==> src/rtl/shake_load_ctrl.sv <==
// SHAKE input-load controller: paces message words into the SIPO and emits padding control.
// Optional SHAKE_LOAD_PERF_EN adds stall_cycles / blocks_loaded counters.
module shake_load_ctrl #(
    parameter int W             = 64,
    parameter int LEN_W         = 32,
    parameter int RATE128_BYTES = 168,
    parameter int RATE256_BYTES = 136
) (
    input  logic                      clk,
    input  logic                      rst,
    input  logic                      valid_in,
    output logic                      ready_out,
    input  logic [LEN_W-1:0]          hdr_in_len,
    input  logic [LEN_W-1:0]          hdr_out_len,
    input  logic                      hdr_mode,
    output logic [LEN_W-1:0]          in_len_q,
    output logic [LEN_W-1:0]          out_len_q,
    output logic                      mode_q,
    input  logic                      input_buffer_empty,
    output logic                      load_enable,
    output logic [$clog2(W/8):0]      valid_bytes,
    output logic                      pad_domain,
    output logic                      pad_final,
    output logic                      buffer_ready_wr,
`ifdef SHAKE_LOAD_PERF_EN
    output logic [31:0]               stall_cycles,
    output logic [15:0]               blocks_loaded,
`endif
    output logic                      last_block_wr
);

    localparam int BPW    = W / 8;
    localparam int VB_W   = $clog2(BPW) + 1;
    localparam int RW128  = RATE128_BYTES / BPW;
    localparam int RW256  = RATE256_BYTES / BPW;
    localparam int RW_MAX = (RW128 > RW256) ? RW128 : RW256;
    localparam int IDX_W  = $clog2(RW_MAX);

    localparam logic [IDX_W-1:0] LAST128 = IDX_W'(RW128 - 1);
    localparam logic [IDX_W-1:0] LAST256 = IDX_W'(RW256 - 1);
    localparam logic [VB_W-1:0]  VB_FULL = VB_W'(BPW);

    typedef enum logic [1:0] {
        WAIT_HEADER,
        WAIT_BUF,
        LOAD,
        HANDOFF
    } state_t;

    state_t             state_q, state_d;
    logic [LEN_W-1:0]   bytes_left_q, bytes_left_d;
    logic [IDX_W-1:0]   word_idx_q, word_idx_d;
    logic               pad_started_q, pad_started_d;
    logic [LEN_W-1:0]   in_len_d, out_len_d;
    logic               mode_d;

    logic [IDX_W-1:0]   rw_last;
    logic               data_phase;

    always_comb begin
        state_d         = state_q;
        bytes_left_d    = bytes_left_q;
        word_idx_d      = word_idx_q;
        pad_started_d   = pad_started_q;
        in_len_d        = in_len_q;
        out_len_d       = out_len_q;
        mode_d          = mode_q;
        ready_out       = 1'b0;
        load_enable     = 1'b0;
        valid_bytes     = '0;
        pad_domain      = 1'b0;
        pad_final       = 1'b0;
        buffer_ready_wr = 1'b0;
        last_block_wr   = 1'b0;

        rw_last    = mode_q ? LAST256 : LAST128;
        data_phase = (bytes_left_q != '0);

        unique case (state_q)
            WAIT_HEADER: begin
                ready_out = 1'b1;
                if (valid_in) begin
                    in_len_d      = hdr_in_len;
                    out_len_d     = hdr_out_len;
                    mode_d        = hdr_mode;
                    bytes_left_d  = hdr_in_len;
                    pad_started_d = 1'b0;
                    state_d       = WAIT_BUF;
                end
            end
            WAIT_BUF: begin
                if (input_buffer_empty) begin
                    word_idx_d = '0;
                    state_d    = LOAD;
                end
            end
            LOAD: begin
                if (data_phase) begin
                    ready_out   = 1'b1;
                    load_enable = valid_in;
                    if (bytes_left_q >= LEN_W'(BPW))
                        valid_bytes = VB_FULL;
                    else
                        valid_bytes = bytes_left_q[VB_W-1:0];
                end else begin
                    load_enable = 1'b1;
                end
                // Padding flags only mean something on a word that actually loads.
                if (load_enable) begin
                    pad_domain   = !pad_started_q && (valid_bytes < VB_FULL);
                    pad_final    = (word_idx_q == rw_last) &&
                                   (pad_started_q || pad_domain);
                    bytes_left_d = bytes_left_q - LEN_W'(valid_bytes);
                    if (pad_domain)
                        pad_started_d = 1'b1;
                    if (word_idx_q == rw_last)
                        state_d = HANDOFF;
                    else
                        word_idx_d = word_idx_q + IDX_W'(1);
                end
            end
            HANDOFF: begin
                buffer_ready_wr = 1'b1;
                last_block_wr   = pad_started_q;
                state_d         = pad_started_q ? WAIT_HEADER : WAIT_BUF;
            end
        endcase

        if (rst) begin
            ready_out       = 1'b0;
            load_enable     = 1'b0;
            valid_bytes     = '0;
            pad_domain      = 1'b0;
            pad_final       = 1'b0;
            buffer_ready_wr = 1'b0;
            last_block_wr   = 1'b0;
            state_d         = WAIT_HEADER;
        end
    end

    always_ff @(posedge clk) begin
        if (rst) begin
            state_q       <= WAIT_HEADER;
            bytes_left_q  <= '0;
            word_idx_q    <= '0;
            pad_started_q <= 1'b0;
            in_len_q      <= '0;
            out_len_q     <= '0;
            mode_q        <= 1'b0;
        end else begin
            state_q       <= state_d;
            bytes_left_q  <= bytes_left_d;
            word_idx_q    <= word_idx_d;
            pad_started_q <= pad_started_d;
            in_len_q      <= in_len_d;
            out_len_q     <= out_len_d;
            mode_q        <= mode_d;
        end
    end

`ifdef SHAKE_LOAD_PERF_EN
    logic [31:0] stall_cycles_q, stall_cycles_d;
    logic [15:0] blocks_loaded_q, blocks_loaded_d;

    always_comb begin
        stall_cycles_d  = stall_cycles_q;
        blocks_loaded_d = blocks_loaded_q;
        if (state_q == LOAD && data_phase && !valid_in &&
            stall_cycles_q != '1)
            stall_cycles_d = stall_cycles_q + 32'd1;
        if (buffer_ready_wr && blocks_loaded_q != '1)
            blocks_loaded_d = blocks_loaded_q + 16'd1;
    end

    always_ff @(posedge clk) begin
        if (rst) begin
            stall_cycles_q  <= '0;
            blocks_loaded_q <= '0;
        end else begin
            stall_cycles_q  <= stall_cycles_d;
            blocks_loaded_q <= blocks_loaded_d;
        end
    end

    assign stall_cycles  = stall_cycles_q;
    assign blocks_loaded = blocks_loaded_q;
`endif

endmodule

==> config.mk <==
export PLATFORM = ihp-sg13g2
export DESIGN_NAME = shake_load_ctrl
export DESIGN_NICKNAME = d
export VERILOG_FILES = /design/src/rtl/shake_load_ctrl.sv
export SDC_FILE = /design/constraint.sdc
export NUM_CORES = 1
export LEC_CHECK = 0
export ABC_CLOCK_PERIOD_IN_PS = 1700
export BUFFER_PORTS_ARGS = -buffer_cell sg13g2_buf_4
export CAP_MARGIN = 15
export CORE_MARGIN = 20
export CORE_UTILIZATION = 50
export CTS_CLUSTER_DIAMETER = 50
export DETAILED_ROUTE_END_ITERATION = 16
export PLACE_DENSITY_LB_ADDON = 0.15
export SKIP_CTS_REPAIR_TIMING = 1
export SLEW_MARGIN = 20
export SYNTH_ARGS = -nofsm -noshare
export SYNTH_HDL_FRONTEND = slang
export SYNTH_SLANG_ARGS = --single-unit
==> constraint.sdc <==
create_clock -name clk -period 1.7 [get_ports clk]
set_clock_uncertainty 0.2 [all_clocks]
set_input_delay 0 -clock clk [delete_from_list [all_inputs] [get_ports clk]]
set_output_delay 0 -clock clk [all_outputs]
set_load 0.03 [all_outputs]
# After elaboration in Yosys (flattened, before gate mapping)
# Cells that the tools add are included.
dict set report totals {
  regBits 105
  wordCells 74
}
dict set report op_classes {
  add_sub_neg 2
  order_cmp 2
  n_eq_ne 10
  muxes 40
  reduce_logical 13
}
# operator n
set op_table {}
lappend op_table {{$mux 32} 2}
lappend op_table {{$pmux 32 s2} 1}
lappend op_table {{$ge 32x4->1 const B} 1}
lappend op_table {{$reduce_bool 32->1} 1}
lappend op_table {{$sub 32x4->32} 1}
lappend op_table {{$mux 1} 20}
lappend op_table {{$mux 4} 5}
lappend op_table {{$mux 5} 3}
lappend op_table {{$ne 2x2->1 const B} 6}
lappend op_table {{$reduce_and 4->1} 3}
lappend op_table {{$pmux 5 s2} 1}
lappend op_table {{$mux 2} 4}
lappend op_table {{$pmux 2 s4} 1}
lappend op_table {{$add 5x1->5 const B} 1}
lappend op_table {{$eq 5x5->1} 1}
lappend op_table {{$eq 2x2->1 const B} 2}
lappend op_table {{$lt 4x4->1 const B} 1}
lappend op_table {{$pmux 1 s2} 2}
lappend op_table {{$reduce_bool 2->1} 2}
lappend op_table {{$mux 3} 1}
lappend op_table {{$reduce_and 3->1} 1}
lappend op_table {{$eq 2x1->1 const B} 1}
lappend op_table {{$logic_and 1x1->1} 2}
lappend op_table {{$logic_not 2->1} 1}
lappend op_table {{other kinds (3)} 3}

# Depth between registers and ports, before layout
# Gate-level depths: netlist of run 1.
dict set report depth {
  depth_word 11
  ltp_mapped 10
  ltp_nobuf 6
}

# Worst setup path after synthesis of run 1
# No wires, ideal clock.
dict set report synth_path {
  path_kind {register to output}
  start {register bytes_left_q[16]}
  end {output port pad_final}
  arrival_ns 1.442
  required_time_ns 1.500
  setup_slack_ns 0.058
  stages_incl_launch_ff 9
  path_buffers 3
  cell_sequence {dfrbpq_1 buf_16 nor4_2 nand4_1 buf_4 nor2_2 buf_8 a22oi_1 nor4_1}
}
dict set report synth_via {
  elab_chain_len 11
  word_cells_on_any_way 14
  cone_classes {order compare (2); mux (8); reduce/logical (4)}
}
# element line_no
set synth_rtl {}
lappend synth_rtl {{start: declaration} 51} ;# logic [LEN_W-1:0] bytes_left_q, bytes_left_d;
lappend synth_rtl {{start signal: assignment} 152} ;# bytes_left_q <= bytes_left_d;
lappend synth_rtl {{$ge 32x4->1} 101} ;# if (bytes_left_q >= LEN_W'(BPW))
lappend synth_rtl {{$mux 4} 101}
lappend synth_rtl {{$mux 4} 98} ;# if (data_phase) begin
lappend synth_rtl {{$mux 4} 79} ;# unique case (state_q)
lappend synth_rtl {{$lt 4x4->1} 110} ;# pad_domain = !pad_started_q && (valid_bytes < VB_FULL);
lappend synth_rtl {{$logic_and 1x1->1} 110}
lappend synth_rtl {{$logic_or 1x1->1} 112} ;# (pad_started_q || pad_domain);
lappend synth_rtl {{$logic_and 1x1->1} 111} ;# pad_final = (word_idx_q == rw_last) &&
lappend synth_rtl {{$mux 1 *} 109} ;# if (load_enable) begin
lappend synth_rtl {{$mux 1 *} 79}
lappend synth_rtl {{$mux 1 *} 129} ;# if (rst) begin
lappend synth_rtl {{end: declaration} 23} ;# output logic pad_final,
# Mark *: on every way between the ends. The rest lies on a longest branch, timed or not. The select of a mux whose other input is x is not followed.

# Worst setup path after layout of run 1
dict set report layout_path {
  start {register bytes_left_q[31]}
  end {output port pad_final}
}
# Same word-level chain as after synthesis.

==> qor.yml, run 1 <==
cts_buffers: 17
cts_buffer_depth: 2
drt_wl_total_um: 26900
max_freq_mhz: 543
yosys_warnings: 1
place_congestion: 0.548
clkSlewWorstSetupHoldPaths_ps: 30
antenna_found_initial: 0
clock_sinks: 105
synth.yosys.seq_area_share_pct: 49.9
synth_seq_cells: 105
die_area_sq_um: 33700
synth.distinct_cells: 35
power_mw: 6.96
cp-start-kind: "flip-flop"
critPathMaxFanout: 5
syn_avg_cell_area_sq_um: 15.6
dr_total_vias: 6087
fin_cells: 1068
viasPerCell: 5.70
rsz0062_at_grt: "yes"
die_y_um: 184
drt-pass1-iter-count: 5
synthTopCellsByArea: "dfrbpq_1 (50%), nand2_1 (11%), a21oi_1 (9.7%)"
place_area_sq_um: 13200
fin_area_sq_um: 15500
grt_pass1_wl_um: 37200
place_hpwl_um: 19400
violations: "fanout limit, setup timing"
grt_pass1_vias: 5605
finalSetupViolCount: 22
period_share_pct: 108
drc: 0
grt_max_degree: 17
timing.hold.worst.class: "primary input to flip-flop"
synth_commonest_cells: "nand2_1 (154), a21oi_1 (110), dfrbpq_1 (105)"
fin_crit_ps: 1840
rows: 37
cts-htree-levels: 4
groute.usage.overall_pct: 9.55
ys_dominant_reg_cell: "dfrbpq_1"
ir_worst_vdd_mv: 5.54
cp.arrival_ps: 1640
syn2layout_area_growth_pct: 50.6
cts_tree: "built"
wire_per_inst_um: 25.2
dp.cells: 948
drv_cap: 0
setup_slack_ps: -140
portBuffers: 143
antenna_cells: 0
clock_latency_ps: 310
start_util_pct: 51.6
synthCells: 661
tightest_slew_ps: 253
synth_most_common_cell: "nand2_1"
nNetsFinal: 1132
end_kind: "output port"
dr.first_iter.drc_count: 362
drv_fanout: 1
finalSetupTns_ps: -1310
cp.required_ps: 1500
drive_gt1_share_pct: 20.6
worstSetupPathType: "flip-flop to output port"
p_per_area_nw_per_um2: 448
status: "complete, but fails checks"
coreArea_sq_um: 20000
io_pins: 144
root_buffer: "buf_8"
yosys.area.top_type: "dfrbpq_1"
synthDominantCellAreaShare_pct: 49.9
drv_slew: 0
die_w_um: 184
slew_headroom_pct: 89.9
n_tap_cell: 0
hold_viol_final: 0
synth_area_sq_um: 10300
gr-total-overflow: 0
p_leak_nw: 423
ant_nets: 0
[critical path, stage by stage (launching register included)]
cell and delay (ps):
dfrbpq_2 190, nor4_2 260, nand4_1 230, buf_8 140
nor2_2 100, a22oi_1 120, nor4_2 130, buf_4 160
[through the flow]
stage | util [%] | hold WS, ps | setup slack [ps]
floorplan | - | -97.9 | 58.5
global placement | 65.8 | -29.9 | 51.8
detailed placement | 65.8 | -25.7 | 9.64
CTS | 69.8 | -351 | -264
global route | 77.7 | 14.0 | -272
finish | 77.7 | 48.5 | -140
[area by class of cell]
class	instances	area, sq um
clock buffers	17	749
fillers	789	4460
inverters	17	94.3
tie cells	105	762
multi-input cells	482	4440
repair buffers	335	4310
clock inverters	7	38.1
flip-flops and latches	105	5150
[metal layers]
layer	vias up	part of all wire (%)	global-route usage (%)	routed length, um
Metal3	241	40	14.5	10700
Metal2	2774	55	24.9	14800
Metal5	-	0.20	0	55
Metal4	6	4.6	0.0536	1230
Metal1	3066	-	-	-
[path summary, 6_finish.rpt]
kind | startpoint | end | slack (ps) | depth (start not counted)
worst min register to register | in_len_q[21]$_SDFFE_PP0P_ | in_len_q[21]$_SDFFE_PP0P_ | 100 | 2
worst min-delay path | hdr_mode | mode_q$_SDFFE_PP0P_ | 50 | 4
worst max register to register | bytes_left_q[31]$_SDFFE_PP0P_ | bytes_left_q[11]$_SDFFE_PP0P_ | -90 | 8
worst max-delay path | bytes_left_q[31]$_SDFFE_PP0P_ | pad_final | -140 | 7
[cell usage in the layout (no fill, tap or decap), types with 12 or more instances in the layout]
cell type	netlist	routed
buf_2	2	14
buf_8	13	12
nand2_1	154	153
buf_16	1	17
o21ai_1	44	44
nand4_1	13	13
nor3_1	20	18
tiehi	1	105
buf_1	33	101
inv_1	16	23
dfrbpq_1	105	99
nand3_1	21	21
buf_4	7	140
dlygate4sd3_1	0	68
nor2_1	28	26
a21oi_1	110	108
[where the power goes]
group	switching, mW	internal, mW
registers	0.0850	3.57
clock network	0.727	1.42
logic	0.625	0.525
[logic make-up after synthesis]
family                    after synthesis  share of synthesized area [%]
AOI/OAI and AO/OA                     174                           16.2
xor gates and xnor gates                1                          0.141
buffers and inverters                  73                           7.81
DFF                                   105                           49.9
other                                   1                         0.0703
and+or+nand+nor                       307                           26.0
[flip-flops by register name, indices dropped and copies added (netlist names)]
signal,count
bytes_left_q,32
in_len_q,32
out_len_q,32
word_idx_q,5
state_q,2
mode_q,1
pad_started_q,1
No activity file was read; power rests on OpenSTA's default activity.
==> inputs of run 2 (changes only) <==
==> constraint.sdc (replaced) <==
create_clock -name clk -period 1.7 [get_ports clk]
set_clock_uncertainty 0.2 [all_clocks]
set_input_delay 0 -clock clk [delete_from_list [all_inputs] [get_ports clk]]
set_output_delay 0 -clock clk [all_outputs]
set_load 0.1 [all_outputs]
==> run 2 against run 1 <==
  * The flow still finishes with violations (fanout limit, setup timing)
  * Sequential cell count is the same
  * Routed wire length increased by 0.35%
  * Clock-buffer cell count is the same
  * First-iteration DRC count is 15% lower
  * Critical path depth is 1 higher
  * Largest power group unchanged
  * Power grew 3.9%
  * Die area stayed put
  * Cell count down 0.47%
  * Non-clock buffer count is 5 lower
  * Register-to-register slack improved by 100 ps
  * Clock power about the same
  * Core utilization down 0.15 points
==> qor.yml, run 2 (same netlist as run 1, synthesis figures left out) <==
gr-total-overflow: 0
drc: 0
whs_endpoint: "out_len_q[28]$_SDFFE_PP0P_"
nNetsFinal: 1127
cts-htree-levels: 4
drt_wl_total_um: 27000
worstSetupPathType: "flip-flop to output port"
slowest_delay_ps: 210
r2r_end: "bytes_left_q[14]$_SDFFE_PP0P_"
rrSetupSlack_ps: 10
top_regs: "bytes_left_q x32, in_len_q x32, out_len_q x32"
cp.required_ps: 1500
antenna_found_initial: 0
cp_slowest_cell: "nor4_2"
groute.usage.overall_pct: 9.42
max_freq_mhz: 565
drv_fanout: 1
clkSlewWorstSetupHoldPaths_ps: 30
cts_tree: "built"
viasPerCell: 5.64
ant_nets: 0
cp.arrival_ps: 1570
coreArea_sq_um: 20000
utilization_pct: 77.5
hold_depth: 3
fin_crit_ps: 1770
layout_common_cells: "nand2_1 (152), buf_4 (143), a21oi_1 (108), tiehi (105), buf_1 (94)"
critical_path.cell_chain: "nor4_2, nand4_1, buf_4, nor2_2, buf_2, a21oi_2, nor3_2, buf_8"
dr.first_iter.drc_count: 306
die_w_um: 184
min_from: "rst"
rr_worst_depth: 10
cts_buffers: 17
drive_gt1_share_pct: 20.7
r2r-start: "bytes_left_q[31]$_SDFFE_PP0P_"
path_buf_inv: 3
period_share_pct: 104
antenna_cells: 0
p_per_area_nw_per_um2: 466
hold_viol_final: 0
timing.hold.worst.class: "primary input to flip-flop"
slew_headroom_pct: 89.6
syn2layout_area_growth_pct: 50.3
drt-pass1-iter-count: 7
p_leak_nw: 421
portBuffers: 143
clock_sinks: 105
die_area_sq_um: 33700
n_tap_cell: 0
final_common_cell: "nand2_1"
finalSetupViolCount: 4
rsz0062_at_grt: "yes"
root_buffer: "buf_8"
critPathMaxFanout: 5
die_y_um: 184
drv_slew: 0
grt_max_degree: 17
regArea_sq_um: 5170
ir_worst_vdd_mv: 17.2
start_util_pct: 51.6
end_kind: "output port"
critPathTopFamily: "simple AND/OR/NAND/NOR gates"
cp-start-kind: "flip-flop"
io_pins: 144
drv_cap: 0
wire_per_inst_um: 25.4
clock_latency_ps: 300
cts_buffer_depth: 2
place_ws_ps: -13.8
setup_slack_ps: -68.6
grt_pass1_vias: 5544
place_congestion: 0.544
rows: 37
fill_cells: 830
place_hpwl_um: 19200
violations: "fanout limit, setup timing"
dr_total_vias: 5993
tightest_slew_ps: 262
power_mw: 7.23
multi_input_area_sq_um: 4420
status: "complete, but fails checks"
grt_pass1_wl_um: 36900
cp-startpoint: "bytes_left_q[4]$_SDFFE_PP0P_"
## run 2: cell types whose count changed in the layout (fill, tap and decap cells not counted), moves of 2 or more
cell           previous run  this run
buf_4                   140       143
dlygate4sd3_1            68        72
buf_2                    14        10
buf_1                   101        94
dfrbpq_1                 99        93
nor2_1                   26        28
dfrbpq_2                  6        12
nor2_2                    3         1
## run 2: worst max path at each step
stage,end,slack (ps),cells past startpoint
floorplan,pad_final,-200,8
CTS,pad_final,-330,7
global route,load_enable,-150,8
finish,load_enable,-70,8
detailed placement,bytes_left_q[19]$_SDFFE_PP0P_,-10,7
global placement,bytes_left_q[17]$_SDFFE_PP0P_,80,7
## run 2: routing by layer
layer / vias to the layer above / wire [um] / track usage [%] / share of wire (%)
Metal5: - / 0 / 0 / 0
Metal4: 0 / 1070 / 0.228 / 4.0
Metal3: 190 / 10800 / 14.1 / 40
Metal2: 2755 / 15100 / 24.6 / 56
Metal1: 3048 / - / - / -
## run 2: cell type report
cell class	instances	area share, %
multi-input cells	482	28.5
tie cells	105	4.91
flip-flops and latches	105	33.3
repair buffers	330	27.6
clock inverters	7	0.246
clock buffers	17	4.83
inverters	17	0.608
## run 2: where the power goes
| group | internal, mW | switching, mW |
|---|---|---|
| combinational | 0.527 | 0.883 |
| sequential | 3.58 | 0.0868 |
| clock | 1.42 | 0.733 |
## run 2: worst reg2reg max path, delay by kind of cell (launching register included)
family	cells	stage delay (ps)
buffers and inverters	4	450
flip-flops	1	190
AND/OR/NAND/NOR	4	540
AO/OA/AOI/OAI	2	190
## run 2: through the flow
step | cell area, sq um | hold WS (ps) | setup TNS (ps) | instances
2_1_floorplan | 11100 | -97.9 | -266 | 765
3_3_place_gp | 13200 | -49.6 | 0 | 939
3_5_place_dp | 13200 | -43.7 | -29.9 | 940
4_1_cts | 14000 | -366 | -1790 | 964
5_1_grt | 15500 | 23.2 | -1770 | 1063
6_report | 15500 | 33.7 | -152 | 1063
